$ cat src/rtl/seq_ctrl.sv
// Memory-game sequence controller: grows a random sequence, plays it on one-hot LEDs, checks the player's presses.
// Latency: req_en one cycle after start; round = 1 + SETTLE + 1 + level*(SHOW_CYC+GAP_CYC) cycles from REQ to INPUT.
// Backpressure: none; start outside IDLE/WIN/LOSE and btn_valid outside INPUT are dropped, never queued.
//
// Ports:
//   clk, rst       clock; synchronous active-low reset
//   start          pulse, begins/restarts a game (honoured only in IDLE, WIN, LOSE)
//   index          reduced random value from the modulo stage, sampled at the end of SETTLE
//   req_en         one-cycle pulse asking the modulo stage for a new random value
//   btn_valid/code player press, code qualified by valid
//   led            one-hot playback display
//   level          current sequence length
//   busy/awaiting/win/lose  status decoded from the registered state
module seq_ctrl #(
    parameter int MAX_LEN  = 16,
    parameter int SETTLE   = 6,
    parameter int SHOW_CYC = 25000000,
    parameter int GAP_CYC  = 12500000
) (
    input  logic       clk,
    input  logic       rst,
    input  logic       start,
    input  logic [2:0] index,
    output logic       req_en,
    input  logic       btn_valid,
    input  logic [2:0] btn_code,
    output logic [7:0] led,
    output logic [4:0] level,
    output logic       busy,
    output logic       awaiting,
    output logic       win,
    output logic       lose
);
    localparam int PW = $clog2(MAX_LEN);
    localparam logic [PW-1:0] PTR_ONE     = PW'(1);
    localparam logic [31:0]   SETTLE_LAST = 32'(SETTLE - 1);
    localparam logic [31:0]   SHOW_LAST   = 32'(SHOW_CYC - 1);
    localparam logic [31:0]   GAP_LAST    = 32'(GAP_CYC - 1);
    localparam logic [4:0]    LEN_MAX     = 5'(MAX_LEN);

    typedef enum logic [3:0] {
        ST_IDLE,
        ST_REQ,
        ST_SETTLE,
        ST_STORE,
        ST_SHOW_ON,
        ST_SHOW_OFF,
        ST_INPUT,
        ST_WIN,
        ST_LOSE
    } state_t;

    state_t        state;
    logic [31:0]   cnt;
    logic [PW-1:0] ptr;
    logic [2:0]    mem [MAX_LEN];

    // Sequence storage is deliberately not reset: only entries below level are read.
    always_ff @(posedge clk) begin
        if (rst && state == ST_SETTLE && cnt == SETTLE_LAST) begin
            mem[level[PW-1:0]] <= index;
        end
    end

    always_ff @(posedge clk) begin
        if (!rst) begin
            state  <= ST_IDLE;
            req_en <= 1'b0;
            led    <= 8'd0;
            level  <= 5'd0;
            ptr    <= '0;
            cnt    <= 32'd0;
        end else begin
            req_en <= 1'b0;
            case (state)
                ST_IDLE: begin
                    if (start) begin
                        state  <= ST_REQ;
                        req_en <= 1'b1;
                    end
                end
                ST_REQ: begin
                    state <= ST_SETTLE;
                    cnt   <= 32'd0;
                end
                ST_SETTLE: begin
                    if (cnt == SETTLE_LAST) begin
                        state <= ST_STORE;
                        cnt   <= 32'd0;
                    end else begin
                        cnt <= cnt + 32'd1;
                    end
                end
                ST_STORE: begin
                    // WIN is taken at level == MAX_LEN, so this increment never wraps.
                    level <= level + 5'd1;
                    ptr   <= '0;
                    cnt   <= 32'd0;
                    led   <= 8'd1 << mem[0];
                    state <= ST_SHOW_ON;
                end
                ST_SHOW_ON: begin
                    if (cnt == SHOW_LAST) begin
                        cnt   <= 32'd0;
                        led   <= 8'd0;
                        state <= ST_SHOW_OFF;
                    end else begin
                        cnt <= cnt + 32'd1;
                    end
                end
                ST_SHOW_OFF: begin
                    if (cnt == GAP_LAST) begin
                        cnt <= 32'd0;
                        if (5'(ptr) + 5'd1 == level) begin
                            ptr   <= '0;
                            state <= ST_INPUT;
                        end else begin
                            ptr   <= ptr + PTR_ONE;
                            led   <= 8'd1 << mem[ptr + PTR_ONE];
                            state <= ST_SHOW_ON;
                        end
                    end else begin
                        cnt <= cnt + 32'd1;
                    end
                end
                ST_INPUT: begin
                    // start has no effect here even when it coincides with a press.
                    if (btn_valid) begin
                        if (btn_code != mem[ptr]) begin
                            state <= ST_LOSE;
                        end else if (5'(ptr) == level - 5'd1) begin
                            if (level == LEN_MAX) begin
                                state <= ST_WIN;
                            end else begin
                                state  <= ST_REQ;
                                req_en <= 1'b1;
                            end
                        end else begin
                            ptr <= ptr + PTR_ONE;
                        end
                    end
                end
                ST_WIN, ST_LOSE: begin
                    if (start) begin
                        level  <= 5'd0;
                        ptr    <= '0;
                        state  <= ST_REQ;
                        req_en <= 1'b1;
                    end
                end
                default: state <= ST_IDLE;
            endcase
        end
    end

    assign busy     = (state == ST_REQ) || (state == ST_SETTLE) || (state == ST_STORE) ||
                      (state == ST_SHOW_ON) || (state == ST_SHOW_OFF);
    assign awaiting = (state == ST_INPUT);
    assign win      = (state == ST_WIN);
    assign lose     = (state == ST_LOSE);

endmodule
$ cat config.mk
export PLATFORM = asap7
export DESIGN_NAME = seq_ctrl
export DESIGN_NICKNAME = d
export VERILOG_FILES = /design/src/rtl/seq_ctrl.sv
export SDC_FILE = /design/constraint.sdc
export NUM_CORES = 1
export LEC_CHECK = 0
export CORE_MARGIN = 2
export CORE_UTILIZATION = 40
export CORNER = TC
export DETAILED_ROUTE_END_ITERATION = 12
export DONT_BUFFER_PORTS = 1
export SLEW_MARGIN = 15
export SYNTH_ARGS = -nofsm -noshare
export SYNTH_HDL_FRONTEND = slang
export SYNTH_SLANG_ARGS = --single-unit
$ cat constraint.sdc
# times in ps, capacitances in fF
create_clock -name clk -period 1221 [get_ports clk]
set_input_delay 61.05 -clock clk [delete_from_list [all_inputs] [get_ports clk]]
set_output_delay 61.05 -clock clk [all_outputs]
set_load 2 [all_outputs]
==> results of run 1 <==
-- power by group --
part	internal, mW	switching [mW]	leakage (nW)
logic	0.0290	0.0390	69.2
clock network	0.0320	0.0345	2.83
registers	0.108	0.00714	23.3
total	0.169	0.0806	95.3
-- flip-flops by register name (all words and copies together), names as in the netlist, named ones only --
name / cells
cnt: 32
led: 8
level: 5
mem: 48
ptr: 4
req_en: 1
state: 4
-- cell families after synthesis --
group                     Yosys count  share of synthesized area
and+or+nand+nor                   283                     0.2866
AOI/OAI and AO/OA                 210                     0.2586
buffers and inverters             125                    0.07632
DFF                               106                     0.3413
xor gates and xnor gates           21                    0.03719
-- metal layers --
layer / GRT usage / part of all wire / up-vias
M3: 0.1224 / 0.47 / 379
M1: - / - / 2543
M7: 0.0009328 / 0 / -
M6: 0.0005008 / 0 / 0
M5: 0.01682 / 0.027 / 0
M4: 0.01647 / 0.090 / 48
M2: 0.1507 / 0.41 / 3548
-- synthesized netlist by cell type (all sizes together), types with 2 or more instances --
library cell,number
NAND3,3
AO31,3
OR5,4
OA33,6
AO22,7
XOR2,13
OA211,57
AND4,12
OA31,3
AO21,61
AOI211,3
OR4,17
DFFHQN,106
OR3,31
AND3,47
AO33,2
OR2,13
OA21,44
BUF,47
AND2,33
AO32,2
XNOR2,8
AOI21,9
NAND2,95
NOR3,4
OAI21,10
AND5,5
INV,78
NOR2,19
-- final cells by class --
| type | instances | share of cell area |
|---|---|---|
| Sequential cell | 106 | 0.3306 |
| Clock buffer | 15 | 0.02165 |
| Inverter | 78 | 0.03645 |
| Timing Repair Buffer | 9 | 0.01231 |
| Multi-Input combinational cell | 514 | 0.5635 |
| Tap cell | 110 | 0.03427 |
| Clock inverter | 1 | 0.001246 |
-- path summary, 6_finish.rpt --
check / start / to / slack [ps] / cells after the start
hold reg to reg: cnt[4] / cnt[4] / 70 / 2
hold / removal: index[2] / mem[15][2] / 5 / 2
setup / recovery: state[1] / cnt[25] / 715 / 8
setup reg to reg: state[1] / cnt[25] / 715 / 8
-- critical path: stages (launching register included) --
cell      delay [ps]
DFFHQNx1          95
NOR2x1            44
OR5x1             72
OR5x1             69
OR3x1             44
OR4x1             63
OR4x1             47
XOR2x2            35
AND2x2            19
==> flow_summary.ini, run 1 <==
[logic_synthesis]
synth.distinct_cells = 34
yosys_warnings = 1
ys_top_cells_by_area = DFFHQNx1, NAND2x1, OA211x2, AO21x1, OA21x2
ys_ff_latch = 106
yosysTopAreaCell = DFFHQNx1
netlist.area_leader.share = 0.3413
synth_async_sr_flop_share = 0
netlist_area_um2 = 90.56
postSynthCellCount = 745
synth_ff_type = DFFHQNx1
syn_area_per_cell_um2 = 0.1216
yosysSeqAreaShare = 0.3413
synthesis.nets = 755

[clock_network]
cts_resized = 0
cts.clk_slew.worst_paths_ps = 32
cts.sinks = 106
cts_tree = done
cts_buffers = 9
cts_hold_buf = 4
clock_latency_ps = 69
clk_path_buf_depth = 2
cts_setup_buffers = 0
cts_root_buffer = BUFx4
cts_htree_levels = 3

[cells_and_area]
antenna_cells = 0
fin_area_um2 = 93.59
fin_cells = 833
drive_above_1_share = 0.2918
nets = 728
syn_to_final_growth_pct = 3.349
layout.cells.most_common = DFFHQNx1
seq_area_um2 = 30.94
nFillCells = 1103
fin_util = 0.4213
multiInputGateArea_um2 = 52.74
layout_common_cells = DFFHQNx1, NAND2x1, INVx1

[sta]
fin_skew_ps = 6.417
hold_viol_final = 0
fin_crit_ps = 505.7
period_share = 0.4142
fin_setup_tns_ps = 0
holdWs_ps = 5.043
setup_viol_count_final = 0
tightest_slew_ps = 223.6
fmax_mhz = 1978
maxSlewHeadroom = 0.3013
rsz0062_at_grt = false
setup_ws_ps = 715.3
slew_violations = 0

[flow_run]
maxCapViolations = 0

[placed_design]
place_ws_ps = 714.3
dpl.hpwl_um = 1418
place_area_um2 = 90.29
place_congestion = 0.5968
io_buffer_count = 0
dp_cells = 808

[drt]
drt_iter0_markers = 168
viasPerCell = 7.825
drt_first_pass_iters = 4
wl_m3_um = 920
vias = 6518
wl_per_cell_um = 2.343
wirelength_um = 1952
drc = 0
dr_wl_m4_um = 175
final_antenna_net_count = 0
m2Wirelength_um = 802

[floorplan]
initial_utilization = 0.4077
coreArea_um2 = 222.1
dieHeight_um = 19.05
die_area_um2 = 362.8
ios = 28
fp.dieW_um = 19.05
std_cell_rows = 55

[worst_setup_path]
crit_path_start_kind = register
required_ps = 1276
endpoint_kind = register
crit_fanout = 10
critical_path_class = reg2reg
cp.arrival_ps = 561

[global_route]
grt_max_degree = 60
overflow = 0
grt_pass1_vias = 5705
grt.total_usage = 0.06322
grt_pass1_wl_um = 2962

[power_and_ir_drop]
powerDensity_nw_per_um2 = 2667
power_mw = 0.2496
ir_worst_vdd_mv = 1.094
p_leak_nw = 95.31

[run_status]
outcome = finished, final reports clean

[min_path]
worstHoldPathType = in2reg
No activity file was read; power rests on OpenSTA's default activity.
==> run 2: changes to the inputs <==
ABC_AREA = 1   (was default)
clock period = 440 ps   (was 1221 ps; I/O delays follow)
==> flow_summary.ini, run 2 <==
[clock_network]
cts.sinks = 106
cts_tree = done
cts.clk_slew.worst_paths_ps = 34
cts_setup_buffers = 0
cts_buffers = 9
clk_path_buf_depth = 2
clock_latency_ps = 70
cts_htree_levels = 3
cts_root_buffer = BUFx4

[global_route]
grt_max_degree = 33
overflow = 0
grt.total_usage = 0.06385
grt_pass1_wl_um = 3390
grt_pass1_vias = 6586

[flow_run]
maxCapViolations = 0

[cells_and_area]
seq_area_um2 = 30.92
layout_common_cells = INVx1, NAND2x1, DFFHQNx1
antenna_cells = 0
nFillCells = 1295
nets = 933
fin_area_um2 = 107.9
layout.cells.most_common = INVx1
largest_reg_flops = 48
fin_cells = 1044
fin_util = 0.4338
multiInputGateArea_um2 = 61.60
drive_above_1_share = 0.1379
syn_to_final_growth_pct = 5.626

[worst_setup_path]
required_ps = 498
critical_path_class = reg2reg
crit_fanout = 32
endpoint_kind = register
cp.arrival_ps = 483
crit_path_start_kind = register

[placed_design]
place_area_um2 = 104.1
dp_cells = 1006
io_buffer_count = 0
place_congestion = 0.5912
dpl.hpwl_um = 1662

[sta]
fin_setup_tns_ps = 0
fmax_mhz = 2356
fin_skew_ps = 6.842
hold_viol_final = 0
rsz0062_at_grt = false
slew_violations = 0
period_share = 0.9648
maxSlewHeadroom = 0.6193
setup_viol_count_final = 0
tightest_slew_ps = 121.8
fin_crit_ps = 424.5
holdWs_ps = 2.967

[run_status]
outcome = finished, final reports clean

[drt]
viasPerCell = 6.903
wl_per_cell_um = 2.035
final_antenna_net_count = 0
drt_first_pass_iters = 4
drt_iter0_markers = 139
wirelength_um = 2125
drc = 0
vias = 7207

[logic_synthesis]
ys_ff_latch = 106
yosys_warnings = 1
netlist.area_leader.share = 0.3027
synth.distinct_cells = 37
synth_ff_type = DFFHQNx1
yosysSeqAreaShare = 0.3027
synth_async_sr_flop_share = 0
netlist_area_um2 = 102.1
ys_top_cells_by_area = DFFHQNx1, NAND2x1, NOR2x1, AOI21x1, OAI21x1
syn_area_per_cell_um2 = 0.1127
synthTopCellsByCount = INVx1, NAND2x1, DFFHQNx1
postSynthCellCount = 906
synthesis.nets = 916
yosysTopAreaCell = DFFHQNx1
synth.most_common_cell = INVx1

[floorplan]
fp.dieW_um = 19.98
coreArea_um2 = 248.6
std_cell_rows = 58
die_area_um2 = 399.1
ios = 28
initial_utilization = 0.4107
dieHeight_um = 19.98

[power_and_ir_drop]
power_frac_comb = 0.339
clkPwrFrac = 0.228
p_switching_mw = 0.2738
p_leak_nw = 103.9
swShare = 0.3819
p_int_mw = 0.4430
seq_power_share = 0.434
powerDensity_nw_per_um2 = 6646
ir_worst_vdd_mv = 2.601

[min_path]
worstHoldPathType = in2reg
-- run 2: repair_timing --
| action | 4_1_cts | 5_1_grt |
|---|---|---|
| hold buffers | 22 | 0 |
| gates resized for setup | 0 | 0 |
| hold endpoints to repair | 52 | 0 |
-- run 2: kinds of logic after synthesis --
logic type             after synthesis  synth area share
AND/OR/NAND/NOR                    372            0.3365
AO/OA/AOI/OAI                      233            0.2523
buffers and inverters              186           0.09409
XOR/XNOR                             9           0.01442
flip-flops                         106            0.3027
-- run 2: final timing paths --
path              endpoint  startpoint  slack [ps]  cells after the start
setup reg to reg  state[2]    register          15                     15
hold reg to reg    cnt[21]     cnt[21]          59                      1
hold / removal    state[0]       start           3                      6
setup / recovery  state[2]    register          15                     15
-- run 2: critical path, cell delays in order, from the launching register on --
cell,delay [ps]
DFFHQNx2,86
BUFx6f,41
AND2x2,37
INVx1,11
AOI21x1,12
NAND2x1,18
AOI21x1,16
OAI21x1,15
NAND2x1,17
NAND3x1,33
NOR2x1,25
AOI21x1,24
OAI21x1,12
BUFx2,21
NOR2x1,9
BUFx2,18
-- run 2: power groups by stage --
stage	clock network, mW	logic (mW)	registers, mW
2_1_floorplan	0	0.214	0.323
3_3_place_gp	0	0.235	0.324
3_5_place_dp	0	0.235	0.324
4_1_cts	0.166	0.244	0.311
5_1_grt	0.174	0.255	0.311
6_report	0.163	0.243	0.311
-- run 2: area by class of cell --
cell class | instances | area share
Tap cell | 116 | 0.03136
Sequential cell | 106 | 0.2867
Multi-Input combinational cell | 614 | 0.5711
Inverter | 158 | 0.06583
Timing Repair Buffer | 34 | 0.02514
Clock inverter | 5 | 0.008786
Clock buffer | 11 | 0.01108
-- run 2: routing by layer --
layer	routed length [um]	track usage
M7	0	0
M6	0	0
M5	36	0.01159
M4	139	0.01905
M3	1028	0.1268
M2	920	0.1516
-- run 2: per-stage QoR --
step,setup WS (ps),total power [mW]
after floorplan,85.62,0.5367
after global placement,46.39,0.5587
after detailed placement,46.09,0.5585
after CTS,22.27,0.7201
after global routing,1.517,0.7405
final,15.47,0.7169
==> run 3: changes to the inputs <==
RECOVER_POWER = 100   (was default)
==> flow_summary.ini, run 3 (synthesis gave the netlist of run 2 again) <==
[cells_and_area]
drive_above_1_share = 0.1358
syn_to_final_growth_pct = 5.468
fin_util = 0.4332
largest_reg_flops = 48
nFillCells = 1298
fin_area_um2 = 107.7
nets = 933
layout.cells.most_common = INVx1
antenna_cells = 0
layout_common_cells = INVx1, NAND2x1, DFFHQNx1

[worst_setup_path]
crit_path_frequent_cell = AOI21x1
required_ps = 498
path_cells = BUFx6f > AND2x2 > INVx1 > AOI21x1 > NAND2x1 > AOI21x1 > OAI21x1 > NAND2x1 > NAND3x1 > NOR2x1 > AOI21x1 > OAI21x1 > BUFx2 > NOR2x1 > BUFx2
critical_path_class = reg2reg
crit_fanout = 32
cp_slowest_stage_delay_ps = 86
endpoint_kind = register
crit_path_start_kind = register
cp.arrival_ps = 483
slowest_stage = DFFHQNx2

[floorplan]
ios = 28
coreArea_um2 = 248.6
std_cell_rows = 58
die_area_um2 = 399.1
fp.dieW_um = 19.98
dieHeight_um = 19.98
initial_utilization = 0.4107

[drt]
drt_first_pass_iters = 4
wirelength_um = 2124
viasPerCell = 6.898
wl_m3_um = 1028
drt_iter0_markers = 139
wl_per_cell_um = 2.034
dr_wl_m4_um = 138
m2Wirelength_um = 921
drc = 0
vias = 7202
final_antenna_net_count = 0

[global_route]
grt_max_degree = 33
grt.total_usage = 0.06385
top_usage_layer = M2
m4_usage = 0.01905
grtUsagem2 = 0.1516
grt_pass1_wl_um = 3390
grt_pass1_vias = 6586
use_m3 = 0.1268
overflow = 0

[sta]
holdWs_ps = 3.039
fin_crit_ps = 424.5
fin_setup_tns_ps = 0
setup_viol_count_final = 0
fmax_mhz = 2356
tightest_slew_ps = 121.8
setup_ws_ps = 15.49
slew_violations = 0
maxSlewHeadroom = 0.6193
rsz0062_at_grt = false
hold_viol_final = 0
fin_skew_ps = 6.836
period_share = 0.9648

[clock_network]
cts_setup_buffers = 0
clock_latency_ps = 70
cts_buffers = 9
cts_htree_levels = 3
cts.sinks = 106
cts.clk_slew.worst_paths_ps = 34
clk_path_buf_depth = 2
cts_tree = done
cts_root_buffer = BUFx4

[placed_design]
place_ws_ps = 46.09
io_buffer_count = 0
place_area_um2 = 104.1
dpl.hpwl_um = 1662
place_congestion = 0.5912

[run_status]
outcome = finished, final reports clean

[min_path]
worstHoldPathType = in2reg

[flow_run]
maxCapViolations = 0

[power_and_ir_drop]
ir_worst_vdd_mv = 2.594
powerDensity_nw_per_um2 = 6629
p_leak_nw = 103.6
[run 3: cell count changes in the layout (fill, tap and decap cells not counted)]
cell,before,now
AND2x2,30,31
AND2x4,2,1
BUFx2,23,25
BUFx3,11,9
INVx1,151,152
INVx2,4,3
NOR2x1,93,94
NOR2x2,4,3
[run 3: final timing paths]
kind | start | end | slack, ps | cells after the start
min | start | state[0] | 3 | 6
max reg2reg | register | state[2] | 15 | 15
max | register | state[2] | 15 | 15
min reg2reg | cnt[21] | cnt[21] | 59 | 1
[run 3: area by class of cell]
type	count	area, um2	area share
clock buffer	11	1.196	0.01110
clock inverter	5	0.9477	0.008799
inverter	158	7.086	0.06579
multi-input combinational	614	61.48	0.5709
sequential	106	30.92	0.2871
tap	116	3.383	0.03141
timing repair buffer	34	2.683	0.02491
[run 3: metal layers]
layer	share of wire	vias to the layer above
M7	0	-
M6	0	0
M5	0.017	0
M4	0.065	37
M3	0.48	266
M2	0.43	3923
M1	-	2976
[run 3: where the power goes]
part / total [mW] / leakage (nW) / internal (mW) / switching [mW]
clock network: 0.163 / 2.12 / 0.0567 / 0.106
logic: 0.240 / 78.5 / 0.0839 / 0.156
registers: 0.311 / 23.0 / 0.300 / 0.0103
[run 3: repair_timing]
| action | 4_1_cts | 5_1_grt |
|---|---|---|
| hold buffers | 22 | 0 |
| resized for setup | 0 | 0 |
| hold endpoints to repair | 52 | 0 |
[run 3: stage by stage]
step / power [mW] / std cells
finish: 0.7139 / 1044
global route: 0.7376 / 1044
CTS: 0.7201 / 1044
detailed placement: 0.5585 / 1006
global placement: 0.5587 / 1006
floorplan: 0.5367 / 906
[run 3: worst max-delay path: cells and delay by family (launching register included)]
kind / cells / cell delay [ps]
AO/OA/AOI/OAI: 5 / 80
buffers and inverters: 4 / 92
AND/OR/NAND/NOR: 6 / 140
flip-flops: 1 / 86
